--- config.mk ---
export PLATFORM = asap7
export DESIGN_NAME = aha_tlx_train_ctrl
export DESIGN_NICKNAME = d
export VERILOG_FILES = /design/src/rtl/aha_tlx_train_ctrl.sv
export SDC_FILE = /design/constraint.sdc
export NUM_CORES = 1
export LEC_CHECK = 0
export BUFFER_PORTS_ARGS = -buffer_cell BUFx2_ASAP7_75t_R
export CAP_MARGIN = 40
export CORE_MARGIN = 0.5
export CORE_UTILIZATION = 56
export CORNER = WC
export CTS_CLUSTER_DIAMETER = 15
export DETAILED_ROUTE_END_ITERATION = 10
export PLACE_DENSITY = 0.89
export SYNTH_ARGS = -nofsm -noshare
export SYNTH_HDL_FRONTEND = slang
export SYNTH_SLANG_ARGS = --single-unit
export TNS_END_PERCENT = 100
--- constraint.sdc ---
# times in ps, capacitances in fF
create_clock -name CLK -period 945 [get_ports CLK]
set_input_delay 94.5 -clock CLK [delete_from_list [all_inputs] [get_ports CLK]]
set_output_delay 94.5 -clock CLK [all_outputs]
set_load 3 [all_outputs]
--- src/rtl/aha_tlx_train_ctrl.sv ---
// rtl/aha_tlx_train_ctrl.sv - parametrised TLX link-training lane-array controller
//
// Purpose: one IDLE/RUN/DONE training engine per lane. TX lanes (TX_MASK bit = 1)
// drive the 32-bit training pattern or bypass functional data. RX lanes
// (TX_MASK bit = 0) compare incoming bits against the pattern and count matches.
//
// Optional feature macro: AHA_TLX_ERR_CNT_EN (builds per-lane RX error counters;
// when undefined, LANE_ERR_COUNT is tied to 0).
//
// Ports:
//   CLK, RESETn          clock, asynchronous active-low reset
//   LANE_DIN/LANE_DOUT   per-lane pad data in / out
//   LANE_EN, LANE_IE     per-lane enable level, interrupt enable (also auto-stop)
//   LANE_START/CLEAR     per-lane one-cycle pulses
//   LANE_SEQUENCE        32-bit pattern per lane, lane i at [32i+31:32i]
//   LANE_LENGTH          training length in bits per lane (CNT_W each)
//   LANE_MATCH_COUNT     matched-bit count per lane (0 on TX lanes)
//   LANE_ERR_COUNT       mismatched-bit count per lane (0 on TX lanes)
//   LANE_INT_STATUS      sticky done flag per lane
//   LANE_STATUS          lane is in RUN
//   IRQ                  OR of (LANE_INT_STATUS & LANE_IE)

module aha_tlx_train_ctrl #(
    parameter int                   NUM_LANES = 5,
    parameter logic [NUM_LANES-1:0] TX_MASK   = 5'b00111,
    parameter int                   CNT_W     = 32
) (
    input  logic                       CLK,
    input  logic                       RESETn,
    input  logic [NUM_LANES-1:0]       LANE_DIN,
    output logic [NUM_LANES-1:0]       LANE_DOUT,
    input  logic [NUM_LANES-1:0]       LANE_EN,
    input  logic [NUM_LANES-1:0]       LANE_IE,
    input  logic [NUM_LANES-1:0]       LANE_START,
    input  logic [NUM_LANES-1:0]       LANE_CLEAR,
    input  logic [32*NUM_LANES-1:0]    LANE_SEQUENCE,
    input  logic [CNT_W*NUM_LANES-1:0] LANE_LENGTH,
    output logic [CNT_W*NUM_LANES-1:0] LANE_MATCH_COUNT,
    output logic [CNT_W*NUM_LANES-1:0] LANE_ERR_COUNT,
    output logic [NUM_LANES-1:0]       LANE_INT_STATUS,
    output logic [NUM_LANES-1:0]       LANE_STATUS,
    output logic                       IRQ
);

    typedef enum logic [1:0] {
        ST_IDLE = 2'd0,
        ST_RUN  = 2'd1,
        ST_DONE = 2'd2
    } state_t;

    localparam logic [CNT_W-1:0] CNT_ONE = CNT_W'(1);
    localparam logic [CNT_W-1:0] CNT_MAX = '1;

    for (genvar i = 0; i < NUM_LANES; i++) begin : g_lane
        localparam bit IS_TX = TX_MASK[i];

        state_t           state_q;
        logic [4:0]       idx_q;
        logic [CNT_W-1:0] bit_cnt_q;
        logic [CNT_W-1:0] match_q;
        logic [CNT_W-1:0] match_d;
        logic [CNT_W-1:0] bit_cnt_d;
        logic [31:0]      seq;
        logic [CNT_W-1:0] len;
        logic             en;
        logic             start;
        logic             auto_stop;
        logic             cur_bit;
        logic             hit;
        logic             is_last;

        assign seq       = LANE_SEQUENCE[32*i +: 32];
        assign len       = LANE_LENGTH[CNT_W*i +: CNT_W];
        assign en        = LANE_EN[i];
        assign start     = LANE_START[i] & en;
        assign auto_stop = LANE_IE[i] & en;
        assign cur_bit   = seq[idx_q];
        assign hit       = (LANE_DIN[i] == cur_bit);
        // LENGTH = 0 in RUN makes len-1 all-ones, which the saturated counter
        // eventually reaches; harmless since zero length normally skips RUN.
        assign is_last   = (bit_cnt_q == (len - CNT_ONE));

        // Saturating increments: counters stick at all-ones in long runs.
        assign match_d   = (match_q == CNT_MAX)   ? match_q   : match_q + CNT_ONE;
        assign bit_cnt_d = (bit_cnt_q == CNT_MAX) ? bit_cnt_q : bit_cnt_q + CNT_ONE;

`ifdef AHA_TLX_ERR_CNT_EN
        logic [CNT_W-1:0] err_q;
        logic [CNT_W-1:0] err_d;
        assign err_d = (err_q == CNT_MAX) ? err_q : err_q + CNT_ONE;
        assign LANE_ERR_COUNT[CNT_W*i +: CNT_W] = IS_TX ? '0 : err_q;
`else
        assign LANE_ERR_COUNT[CNT_W*i +: CNT_W] = '0;
`endif

        // Priority: CLEAR > enable loss > START > advance.
        always_ff @(posedge CLK or negedge RESETn) begin
            if (!RESETn) begin
                state_q   <= ST_IDLE;
                idx_q     <= '0;
                bit_cnt_q <= '0;
                match_q   <= '0;
`ifdef AHA_TLX_ERR_CNT_EN
                err_q     <= '0;
`endif
            end else if (LANE_CLEAR[i]) begin
                state_q <= ST_IDLE;
                match_q <= '0;
`ifdef AHA_TLX_ERR_CNT_EN
                err_q   <= '0;
`endif
            end else if (!en) begin
                // Abort only leaves RUN; a DONE lane keeps its sticky flag.
                if (state_q == ST_RUN) begin
                    state_q <= ST_IDLE;
                end
            end else begin
                case (state_q)
                    ST_IDLE: begin
                        if (start) begin
                            idx_q     <= '0;
                            bit_cnt_q <= '0;
                            match_q   <= '0;
`ifdef AHA_TLX_ERR_CNT_EN
                            err_q     <= '0;
`endif
                            state_q   <= (auto_stop && (len == '0)) ? ST_DONE : ST_RUN;
                        end
                    end
                    ST_RUN: begin
                        idx_q     <= idx_q + 5'd1;
                        bit_cnt_q <= bit_cnt_d;
                        if (!IS_TX) begin
                            if (hit) begin
                                match_q <= match_d;
                            end
`ifdef AHA_TLX_ERR_CNT_EN
                            else begin
                                err_q <= err_d;
                            end
`endif
                        end
                        if (auto_stop && is_last) begin
                            state_q <= ST_DONE;
                        end
                    end
                    default: begin
                    end
                endcase
            end
        end

        assign LANE_STATUS[i]     = (state_q == ST_RUN);
        assign LANE_INT_STATUS[i] = (state_q == ST_DONE);
        assign LANE_MATCH_COUNT[CNT_W*i +: CNT_W] = IS_TX ? '0 : match_q;

        // TX: bypass while disabled, pattern bit while training, else quiet.
        assign LANE_DOUT[i] = !IS_TX ? 1'b0 :
                              !en    ? LANE_DIN[i] :
                              (state_q == ST_RUN) ? cur_bit : 1'b0;
    end

    assign IRQ = |(LANE_INT_STATUS & LANE_IE);

endmodule

==> metrics.txt, run 1 <==
DR vias/cell=about 7.6; Synth Cell Area=about 350 um2; worst endpoint data arrival time=between 900 and 1000 ps; Crit. End Element=flop; Synth area leaders=DFFASRHQNx1 28%, BUFx2 8.1%, AO21x1 6.3%; Yosys warning count=1; Diodes inserted=0; drc violations=0; Fin. Hold Viols=0; Sequential Power Share=between 30% and 40%; CTS Buffer Depth=3; Placer Congestion=0.598; clk sinks=about 260; P&R area growth vs syn=11.2%; I/O pin count=about 680; max-slew violations=0; syn_area_per_cell=approximately 0.12 um2; global route hottest layer=M2; worst-path fanout max=22; Clock Skew=~11 ps; initial DRC count=604; nets=between 3k and 4k; CP max-delay cell=DFFASRHQNx1; vias in the first global route=25.4k; Vias=27.8k; share of cells above drive strength 1=between 30% and 40%; final setup fails=0; worst IR drop on VDD=roughly 1.5 mV; Final Non-Filler Cells=between 3k and 4k; top-area cell type share of the netlist area=28.3%; CTS Buf Count=17; final hold slack=between 10 and 15 ps; grt total ovfl=0; post-CTS sizing=0; design area=approximately 390 um2; Clk Latency, worst-skew pair=approximately 120 ps; grt M4 use=around 3.2%; HPWL Detailed=between 6 and 7 mm; RSZ-0062 raised after global routing=false; Seq/Total Area, Yosys=between 20% and 30%; Cell Area, Placed=around 380 um2; die area=approximately 670 um2; CP peak stage delay=roughly 120 ps; H-tree Lvls=1; CP Cell Sequence=OR4x1, OR5x1, OR3x1, OR3x1, OR4x1, OR5x1, AND2x2, NAND2x2, OAI22x1; main flop type after synthesis=DFFASRHQNx1; Antenna Nets Post-Route=0; DR WL/cell=~2.1 um; PortBufs=around 420; number of max-cap violations=0; # rows=slightly above 90; First-pass DRT Iterations=4; Post-CTS Hold Fix Bufs=2; worst slew pin tran=about 240 ps; leakage power=~3900 nW; Routed WL=roughly 7.6 mm; Cells after Synth=approximately 2.9k; Worst Path Buf+Inv=0; Clk pwr share=between 20% and 30%; initial core utilization=56.9%; GRT Total Usage=between 10% and 20%; #FFs+latches synth=around 260; core area=609 um2; M2 Use GR=a little under a third; Logic pwr share=about 45%; Top delay family on crit path=simple AND/OR/NAND/NOR gates; P per Cell Area=around 2200 mW/mm2; Sw Ratio=about two fifths; Yosys cell types=40; CTS tree=built; Layout Utilization=63.3%; Die W=25.9 um; total setup buffers inserted after CTS=0; P_int=just over 0.5 mW; Post-synth ARST share=100%; cell accounting for the most synthesized area=DFFASRHQNx1; Max-slew headroom=roughly a quarter; CP Data Required Time=roughly 1100 ps; crit start category=flop; Reg clk slew, reported paths=about 23 ps; post-layout min period=between 800 and 900 ps; critical path class=reg2reg; die height=around 26 um; f_max=between 1 and 1.5 GHz; Inst Count DP=roughly 3.6k; status=complete, no violations; first-pass GRT wire length=between 10 and 15 mm; GR Util M3=a little over a quarter; Sw Pwr=between 0.3 and 0.4 mW; TNS Setup=0 ps; crit share post-route=between 90 and 100%; CTS root buffer=BUFx8; largest net degree at the start of global routing=between 70 and 80; worst min-delay path class=in2reg
cell families (layout without fill, tap and decap cells):
kind of cell,Yosys count,after routing,synth area share (%)
flip-flops,259,259,28.3
AND/OR/NAND/NOR,992,992,26.7
XOR/XNOR,212,212,9.81
adder cells (fa/ha/maj),1,1,0.0379
AO/OA/AOI/OAI,752,752,23.6
other,2,517,0.0252
buffers and inverters,638,723,11.5
placed cells by master, fill, tap and decap left out, drive strengths merged:
cell type / synthesis / layout
BUF: 401 / 481
DFFASRHQN: 259 / 259
TIEHI: 1 / 259
TIELO: 1 / 258
AO21: 249 / 249
OR3: 248 / 248
INV: 237 / 241
OAI21: 157 / 157
OR4: 151 / 151
AND2: 125 / 125
XNOR2: 118 / 118
OA21: 115 / 115
NAND2: 108 / 108
OR2: 99 / 99
XOR2: 94 / 94
NOR2: 83 / 83
AND3: 76 / 76
AOI21: 72 / 72
OA211: 58 / 58
OR5: 42 / 42
OAI22: 39 / 39
AND4: 22 / 22
AND5: 20 / 20
AO32: 19 / 19
NOR3: 12 / 12
AOI22: 11 / 11
AOI211: 7 / 7
AO221: 6 / 6
NAND3: 6 / 6
AO22: 6 / 6
OA22: 6 / 6
OA31: 5 / 5
OA33: 1 / 1
AOI221: 1 / 1
MAJ: 1 / 1
CKINVDC: 0 / 1
power by group through the flow:
stage | Clock, mW | Sequential, mW | Combinational (mW)
2_1_floorplan | 0 | 0.252 | 0.370
3_3_place_gp | 0 | 0.280 | 0.379
3_5_place_dp | 0 | 0.280 | 0.384
4_1_cts | 0.200 | 0.277 | 0.384
5_1_grt | 0.208 | 0.281 | 0.404
6_report | 0.197 | 0.278 | 0.387
per-layer routing:
metal | vias to the layer above | part of all wire (%) | wire length, um
M1 | 10413 | - | -
M2 | 14573 | 32 | 2460
M3 | 2295 | 49 | 3710
M4 | 479 | 14 | 1030
M5 | 0 | 5.7 | 437
M6 | 0 | 0 | 0
M7 | - | 0 | 0
sequential cells by signal, indices dropped and copies added, names as in the netlist:
name,cells
g_lane.bit_cnt_q,160
g_lane.idx_q,25
g_lane.match_q,64
g_lane.state_q,10
metrics by stage:
| step | setup WS (ps) | power (mW) |
|---|---|---|
| 2_1_floorplan | 134 | 0.622 |
| 3_3_place_gp | 96.4 | 0.659 |
| 3_5_place_dp | 85.7 | 0.664 |
| 4_1_cts | 84.6 | 0.861 |
| 5_1_grt | 47.8 | 0.893 |
| 6_report | 75.2 | 0.863 |
cell usage after synthesis, types with 7 or more instances:
| cell | number |
|---|---|
| BUFx2 | 387 |
| XOR2x2 | 94 |
| AOI21x1 | 72 |
| OA211x2 | 58 |
| AOI211x1 | 7 |
| AND3x1 | 76 |
| NOR3x1 | 12 |
| NAND2x1 | 106 |
| DFFASRHQNx1 | 259 |
| AO32x1 | 19 |
| OR5x1 | 42 |
| AND4x1 | 22 |
| AND5x1 | 20 |
| OA21x2 | 115 |
| INVx1 | 237 |
| BUFx3 | 12 |
| AO21x1 | 249 |
| OR3x1 | 248 |
| OAI22x1 | 39 |
| OAI21x1 | 157 |
| XNOR2x2 | 118 |
| OR2x2 | 99 |
| AND2x2 | 124 |
| NOR2x1 | 83 |
| AOI22x1 | 11 |
| OR4x1 | 151 |
tightest hold or removal path, delay by kind of cell:
family / cells / cell delay, ps
AO/OA/AOI/OAI: 1 / 26
buffers and inverters: 1 / 25
AND/OR/NAND/NOR: 1 / 15
path summary, 6_finish.rpt:
path	from	endpoint	slack, ps	cells after the start
min in group asynchronous	RESETn	g_lane[3].bit_cnt_q[13]$_DFFE_PN0P_	15	2
max reg2reg	g_lane[3].match_q[2]$_DFFE_PN0P_	g_lane[3].match_q[3]$_DFFE_PN0P_	75	9
min	LANE_CLEAR[1]	g_lane[1].state_q[1]$_DFFE_PN0P_	14	3
min reg2reg	g_lane[3].match_q[22]$_DFFE_PN0P_	g_lane[3].match_q[22]$_DFFE_PN0P_	89	1
max	g_lane[3].match_q[2]$_DFFE_PN0P_	g_lane[3].match_q[3]$_DFFE_PN0P_	75	9
max in group asynchronous	RESETn	g_lane[0].bit_cnt_q[24]$_DFFE_PN0P_	717	3
cell type report:
type                    count  area [um2]
multi-input cells        1957         208
well taps                 182        5.31
clock inverters             5       0.729
tie cells                 517        22.6
inverters                 237        10.4
repair buffers            457        33.7
fillers                  3181         224
flip-flops and latches    259        98.2
clock buffers              24        5.93
(Power assumes the default switching activity.)
==> run 2, diff against run 1 <==
==> config.mk (replaced) <==
export PLATFORM = asap7
export DESIGN_NAME = aha_tlx_train_ctrl
export DESIGN_NICKNAME = d
export VERILOG_FILES = /design/src/rtl/aha_tlx_train_ctrl.sv
export SDC_FILE = /design/constraint.sdc
export NUM_CORES = 1
export LEC_CHECK = 0
export ABC_AREA = 1
export CAP_MARGIN = 40
export CORE_MARGIN = 0.5
export CORE_UTILIZATION = 65
export CORNER = WC
export CTS_CLUSTER_DIAMETER = 15
export DETAILED_ROUTE_END_ITERATION = 10
export DONT_BUFFER_PORTS = 1
export PLACE_DENSITY = 0.94
export SYNTH_ARGS = -nofsm -noshare
export SYNTH_HDL_FRONTEND = slang
export SYNTH_SLANG_ARGS = --single-unit
export TNS_END_PERCENT = 100
==> run 2 against run 1 <==
  * Register-to-register slack better by 50 ps
  * Hold slack worse by 7.1 ps
  * Clock power up 3%
  * Sequential share of layout area down 2.3 points
  * Die area up 2.0%
  * Cell area up 9.8%
  * First-iteration DRC count down 12%
  * Clock skew up 4.4 ps
  * Utilization up 4.7 points
  * Synthesized cell count up 23%
  * Via count up 4.9%
  * Sequential power down 12%
==> metrics.txt, run 2 <==
Compound-Gate Fraction of Synth Area=22.0% (was 23.6%); GRT Total Usage=14.2% (was 13.1%); most frequent cells in the layout=441 x NAND2x1, 427 x INVx1, 419 x NOR2x1 (was 452 x BUFx2, 259 x DFFASRHQNx1, 259 x TIEHIx1); hold wc startpoint=LANE_EN[1] (was LANE_CLEAR[1]); #FFs+latches synth=259 (unchanged); Diodes inserted=0 (unchanged); Routed WL=8.32 mm (was 7.64 mm); First-pass DRT Iterations=4 (unchanged); final setup fails=0 (unchanged); reg2reg start=g_lane[1].bit_cnt_q[0]$_DFFE_PN0P_ (was g_lane[3].match_q[2]$_DFFE_PN0P_); HPWL Detailed=6.76 mm (was 6.06 mm); total setup buffers inserted after CTS=0 (unchanged); Clock Skew=15.3 ps (was 10.9 ps); I/O pin count=683 (unchanged); Crit. End Element=flop (unchanged); cell with the most instances after synthesis=NAND2x1 (was BUFx2); CTS root buffer=BUFx8 (unchanged); Max-slew headroom=14.3% (was 24.8%); Sequential Area=98.2 um2 (unchanged); max FFs per register=160 (unchanged); f_max=1.22 GHz (was 1.15 GHz); post-layout min period=820 ps (was 870 ps); CP Data Required Time=1034 ps (was 1055 ps); R2R Path End=g_lane[1].bit_cnt_q[5]$_DFFE_PN0P_ (was g_lane[3].match_q[3]$_DFFE_PN0P_); xor/xnor share of the synthesized area=11.4% (was 9.81%); reg2reg setup slack=125 ps (was 75 ps); vias in the first global route=27.1k (was 25.4k); leakage power=4190 nW (was 3900 nW); main flop type after synthesis=DFFASRHQNx1 (unchanged); worst-path fanout max=35 (was 22); Hold Path Sink=g_lane[1].state_q[1]$_DFFE_PN0P_ (unchanged); Synth Cell Area=411 um2 (was 347 um2); Sw Ratio=41.9% (was 39.4%); DR WL/cell=2.12 um (was 2.10 um); design area=423 um2 (was 385 um2); commonest non-fill, non-tap cell in the layout=NAND2x1 (was BUFx2); Fin. Hold Viols=0 (unchanged); PortBufs=0 (was 424); RSZ-0062 raised after global routing=false (unchanged); crit start category=flop (unchanged); status=complete, no violations (unchanged); grt total ovfl=0 (unchanged); Placer Congestion=0.602 (was 0.598); Filler cells=2944 (was 3181); Seq/Total Area, Yosys=23.9% (was 28.3%); cell accounting for the most synthesized area=DFFASRHQNx1 (unchanged); worst endpoint data arrival time=908 ps (was 980 ps); core area=622 um2 (was 609 um2); TNS Setup=0 ps (unchanged); Cells after Synth=3508 (was 2856); worst slew pin tran=274 ps (was 241 ps); die height=26.1 um (was 25.9 um); Reg2Reg Depth=17 (was 9); Reg clk slew, reported paths=22 ps (was 23 ps); top-area cell type share of the netlist area=23.9% (was 28.3%); largest family of logic cells by synthesized area=simple AND/OR/NAND/NOR gates (unchanged); CTS Buffer Depth=3 (unchanged); max-slew violations=0 (unchanged); initial core utilization=66.0% (was 56.9%); largest registers=g_lane.bit_cnt_q (160), g_lane.match_q (64), g_lane.idx_q (25) (unchanged); adder and majority cell fraction of the synthesized area=0% (was 0.0379%); worst IR drop on VDD=1.06 mV (was 1.48 mV); synth cell count leaders=441 x NAND2x1, 427 x INVx1, 419 x NOR2x1 (was 387 x BUFx2, 259 x DFFASRHQNx1, 249 x AO21x1); H-tree Lvls=1 (unchanged); P per Cell Area=1950 mW/mm2 (was 2240 mW/mm2); Sw Pwr=0.345 mW (was 0.340 mW); crit share post-route=86.7% (was 92.0%); syn_area_per_cell=0.117 um2 (was 0.121 um2); CTS Buf Count=17 (unchanged); initial DRC count=531 (was 604); Vias=29.1k (was 27.8k); # rows=92 (was 91); die area=683 um2 (was 670 um2); P&R area growth vs syn=3.01% (was 11.2%); Antenna Nets Post-Route=0 (unchanged); Post-synth ARST share=100% (unchanged); Synth area leaders=DFFASRHQNx1 24%, NAND2x1 9.4%, OAI21x1 9.0% (was DFFASRHQNx1 28%, BUFx2 8.1%, AO21x1 6.3%); Yosys warning count=1 (unchanged); clk sinks=259 (unchanged); first-pass GRT wire length=12.9 mm (was 11.9 mm); Post-CTS Hold Fix Bufs=2 (unchanged); worst min-delay path class=in2reg (unchanged); share of cells above drive strength 1=17.3% (was 32.2%); Clk pwr share=24.6% (was 22.9%); nets=4071 (was 3793); Yosys cell types=43 (was 40); Simple-Gate Fraction of Synth Area=31.5% (was 26.7%); worst hold path depth=3 (unchanged); Multi-input gate area=266 um2 (was 208 um2); largest net degree at the start of global routing=260 (was 76); Sequential Power Share=29.7% (was 32.2%); drc violations=0 (unchanged); number of max-cap violations=0 (unchanged); Die W=26.1 um (was 25.9 um); Clk Latency, worst-skew pair=127 ps (was 123 ps); Logic pwr share=45.7% (was 44.9%); CTS tree=built (unchanged); critical path class=reg2reg (unchanged); most flop-heavy register=g_lane.bit_cnt_q (unchanged); DR vias/cell=7.44 (was 7.63); Cell Area, Placed=414 um2 (was 378 um2); P_int=0.475 mW (was 0.519 mW)
[run 2: changes by cell type in the layout (fill, tap and decap cells not counted), sizes merged, moves of 77 or more]
cell   before  now
XOR2       94  213
BUF       481   59
OAI21     157  316
AO21      249  145
AND3       76  153
OR2        99    8
NAND2     108  452
INV       241  442
NOR2       83  429
OR3       248   52
OR4       151   18
[run 2: kinds of logic (layout without fill, tap and decap cells)]
kind of cell / count (synthesis) / in the layout
compound gates: 799 / 799
flops: 259 / 259
other cells: 2 / 517
buf+inv: 791 / 502
xor+xnor: 291 / 291
simple gates: 1366 / 1366
[run 2: per-stage QoR]
stage                     hold slack (ps)  power [mW]  worst slack, ps  util (%)  cells
after global placement               78.1       0.609              161      66.6   3881
after global routing                 2.61       0.853             95.0      68.0   3918
after CTS                            2.04       0.821              134      67.7   3912
final                                6.89       0.825              125      68.0   3918
after floorplan                      66.3       0.603              256         -   4023
after detailed placement             76.0       0.614              140      66.6   3881
[run 2: worst max-delay path by stage]
stage / start / end / slack (ps) / cells after the start
final: g_lane[1].bit_cnt_q[0]$_DFFE_PN0P_ / g_lane[1].bit_cnt_q[5]$_DFFE_PN0P_ / 125 / 17
after detailed placement: g_lane[1].bit_cnt_q[0]$_DFFE_PN0P_ / g_lane[1].bit_cnt_q[7]$_DFFE_PN0P_ / 140 / 17
after CTS: g_lane[1].bit_cnt_q[0]$_DFFE_PN0P_ / g_lane[1].bit_cnt_q[5]$_DFFE_PN0P_ / 134 / 17
after global routing: g_lane[1].bit_cnt_q[0]$_DFFE_PN0P_ / g_lane[1].bit_cnt_q[5]$_DFFE_PN0P_ / 95 / 17
after global placement: g_lane[1].bit_cnt_q[0]$_DFFE_PN0P_ / g_lane[1].bit_cnt_q[7]$_DFFE_PN0P_ / 161 / 17
after floorplan: g_lane[0].bit_cnt_q[0]$_DFFE_PN0P_ / g_lane[0].bit_cnt_q[0]$_DFFE_PN0P_ / 256 / 13
[run 2: final cells by class]
cell class | instances | share of cell area [%]
inverters | 437 | 4.56
clock buffers | 23 | 1.44
well taps | 184 | 1.27
clock inverters | 6 | 0.183
repair buffers | 36 | 1.04
tie cells | 517 | 5.34
multi-input cells | 2456 | 63.0
flip-flops and latches | 259 | 23.2
[run 2: power by group through the flow]
stage | Clock (mW) | Sequential [mW] | Combinational [mW]
floorplan | 0 | 0.225 | 0.378
global placement | 0 | 0.247 | 0.362
detailed placement | 0 | 0.248 | 0.366
CTS | 0.205 | 0.244 | 0.372
global route | 0.212 | 0.247 | 0.394
finish | 0.203 | 0.245 | 0.377
[run 2: per-layer routing]
metal / vias to the layer above / track usage (%) / routed length [um]
M1: 11015 / - / -
M2: 15483 / 31.1 / 2710
M3: 2198 / 30.3 / 4160
M4: 436 / 4.01 / 1030
M5: 2 / 3.69 / 424
M6: 0 / 0 / 0
M7: - / 0 / 0
[run 2: critical path, stage by stage, from the launching register on]
cell	delay, ps
DFFASRHQNx1	117
INVx3	34
NAND2x2	35
NOR2x2	27
NAND2x2	35
NOR2x2	30
NAND2x2	37
NOR2x2	30
NAND2x2	35
NOR2x2	36
NAND2x2	37
NOR2x2	33
NAND2x2	41
NOR2x2	28
AOI21x1	64
BUFx5	99
AOI21x1	32
AOI21x1	23
==> run 3, diff against run 2 <==
--- a/config.mk
+++ b/config.mk
@@ -7,6 +7,7 @@
 export LEC_CHECK = 0
 export ABC_AREA = 1
 export CAP_MARGIN = 40
+export CORE_ASPECT_RATIO = 1.75
 export CORE_MARGIN = 0.5
 export CORE_UTILIZATION = 65
 export CORNER = WC
==> run 3 against run 2 <==
  * Maximum frequency is 0.86% lower
  * Routed wire length is 3.8% higher
  * Largest power group unchanged
  * Hold slack better by 5.3 ps
==> metrics.txt, run 3 (synthesis results as in run 2) <==
status=complete, no violations (unchanged); M4 WL=1.15 mm (was 1.03 mm); core area=629 um2 (was 622 um2); final setup fails=0 (unchanged); f_max=1.21 GHz (was 1.22 GHz); DR vias/cell=7.33 (was 7.44); design area=424 um2 (was 423 um2); largest registers=g_lane.bit_cnt_q (160), g_lane.match_q (64), g_lane.idx_q (25) (unchanged); crit share post-route=87.5% (was 86.7%); largest net degree at the start of global routing=131 (was 260); post-layout min period=827 ps (was 820 ps); HPWL Detailed=7.08 mm (was 6.76 mm); # rows=123 (was 92); Post-CTS Hold Fix Bufs=7 (was 2); Reg clk slew, reported paths=27 ps (was 22 ps); wire length on M3=4.73 mm (was 4.16 mm); number of max-cap violations=0 (unchanged); worst-path fanout max=41 (was 35); drc violations=0 (unchanged); clk sinks=259 (unchanged); nets=4071 (unchanged); Cell Area, Placed=417 um2 (was 414 um2); CP max-delay cell=DFFASRHQNx1 (unchanged); Top delay family on crit path=simple AND/OR/NAND/NOR gates (unchanged); GRT Total Usage=14.8% (was 14.2%); crit start category=flop (unchanged); CTS root buffer=BUFx8 (unchanged); P&R area growth vs syn=3.28% (was 3.01%); max-slew violations=0 (unchanged); PortBufs=0 (unchanged); Diodes inserted=0 (unchanged); Worst Path Buf+Inv=2 (unchanged); first-pass GRT wire length=13.5 mm (was 12.9 mm); I/O pin count=683 (unchanged); crit path from=g_lane[1].bit_cnt_q[0]$_DFFE_PN0P_ (unchanged); die height=34.3 um (was 26.1 um); Die W=20.0 um (was 26.1 um); die area=685 um2 (was 683 um2); Fin. Hold Viols=0 (unchanged); leakage power=4170 nW (was 4190 nW); reg2reg start=g_lane[1].bit_cnt_q[0]$_DFFE_PN0P_ (unchanged); First-pass DRT Iterations=4 (unchanged); grt total ovfl=0 (unchanged); wire length on M2=2.45 mm (was 2.71 mm); worst min-delay path class=in2reg (unchanged); most flop-heavy register=g_lane.bit_cnt_q (unchanged); DR WL/cell=2.17 um (was 2.12 um); Filler cells=2988 (was 2944); H-tree Lvls=1 (unchanged); initial DRC count=590 (was 531); CP peak stage delay=122 ps (was 117 ps); Clock Skew=12.2 ps (was 15.3 ps); critical path class=reg2reg (unchanged); worst IR drop on VDD=1.51 mV (was 1.06 mV); post-CTS sizing=0; total setup buffers inserted after CTS=0 (unchanged); hold wc startpoint=LANE_EN[0] (was LANE_EN[1]); Antenna Nets Post-Route=0 (unchanged); max FFs per register=160 (unchanged); worst endpoint data arrival time=909 ps (was 908 ps); initial core utilization=65.3% (was 66.0%); most frequent cells in the layout=441 x NAND2x1, 427 x INVx1, 419 x NOR2x1 (unchanged); worst slew pin tran=269 ps (was 274 ps); share of cells above drive strength 1=17.3% (unchanged); CTS Buf Count=16 (was 17); CTS tree=built (unchanged); P per Cell Area=1950 mW/mm2 (about the same); Vias=29.2k (was 29.1k); Clk Latency, worst-skew pair=126 ps (was 127 ps); Max-slew headroom=16.0% (was 14.3%); vias in the first global route=28.0k (was 27.1k); TNS Setup=0 ps (unchanged); commonest non-fill, non-tap cell in the layout=NAND2x1 (unchanged); RSZ-0062 raised after global routing=false (unchanged); CP Cell Sequence=INVx3, NAND2x2, NOR2x2, NAND2x2, NOR2x2, NAND2x2, NOR2x2, NAND2x2, NOR2x2, NAND2x2, NOR2x2, NAND2x2, NOR2x2, AOI21x1, BUFx3, AOI21x1, AOI21x1 (was INVx3, NAND2x2, NOR2x2, NAND2x2, NOR2x2, NAND2x2, NOR2x2, NAND2x2, NOR2x2, NAND2x2, NOR2x2, NAND2x2, NOR2x2, AOI21x1, BUFx5, AOI21x1, AOI21x1); Placer Congestion=0.617 (was 0.602); CTS Buffer Depth=3 (unchanged); Routed WL=8.64 mm (was 8.32 mm); CP Data Required Time=1027 ps (was 1034 ps); Crit. End Element=flop (unchanged)
run 3: cell count changes in the layout (fill, tap and decap cells not counted):
cell          before  now
BUFx6f             3    1
CKINVDCx5p33       1    0
BUFx8              4    7
BUFx3              4    2
BUFx2             22   28
INVx3              3    4
BUFx5              4    3
BUFx16f           15   14
INVx5              2    1
INVx6              0    1
BUFx10             4    2
INVx4              2    1
run 3: worst min-delay path: cells and delay by family:
family	cells	cell delay [ps]
and+or+nand+nor	3	61
run 3: metrics by stage:
stage | total power, mW | instances | util [%] | hold WS (ps) | setup slack, ps
final | 0.828 | 3980 | 67.4 | 12.2 | 118
after global routing | 0.853 | 3980 | 67.4 | 6.18 | 92.4
after CTS | 0.824 | 3978 | 67.3 | 1.93 | 129
after detailed placement | 0.621 | 3943 | 66.2 | 66.4 | 135
after global placement | 0.615 | 3943 | 66.2 | 66.4 | 148
after floorplan | 0.603 | 4023 | - | 66.3 | 256
run 3: cell type report:
| class | count | area (um2) | area share [%] |
|---|---|---|---|
| Multi-Input combinational cell | 2456 | 266 | 62.8 |
| Timing Repair Buffer | 37 | 4.02 | 0.948 |
| Clock inverter | 5 | 0.452 | 0.107 |
| Inverter | 437 | 19.3 | 4.55 |
| Tie cell | 517 | 22.6 | 5.33 |
| Tap cell | 246 | 7.17 | 1.69 |
| Sequential cell | 259 | 98.2 | 23.1 |
| Clock buffer | 23 | 6.12 | 1.44 |
run 3: metal layers:
metal	global-route usage [%]	part of all wire, %	up-vias
M7	0	0	-
M6	0	0	0
M5	3.37	3.5	0
M4	6.35	13	296
M3	34.4	55	2131
M2	27.1	28	15738
M1	-	-	11015
run 3: worst paths after layout:
check | end | slack (ps) | depth (start not counted)
setup / recovery | g_lane[1].bit_cnt_q[3]$_DFFE_PN0P_ | 118 | 17
hold / removal | g_lane[0].state_q[1]$_DFFE_PN0P_ | 12 | 3
setup reg to reg | g_lane[1].bit_cnt_q[3]$_DFFE_PN0P_ | 118 | 17
hold reg to reg | g_lane[3].bit_cnt_q[5]$_DFFE_PN0P_ | 87 | 1
max in group asynchronous | g_lane[0].bit_cnt_q[5]$_DFFE_PN0P_ | 595 | 5
min in group asynchronous | g_lane[2].bit_cnt_q[25]$_DFFE_PN0P_ | 21 | 3
run 3: report_power, final:
group | internal [mW] | switching, mW | total [mW]
clock network | 0.108 | 0.0955 | 0.204
registers | 0.195 | 0.0489 | 0.244
logic | 0.172 | 0.204 | 0.380
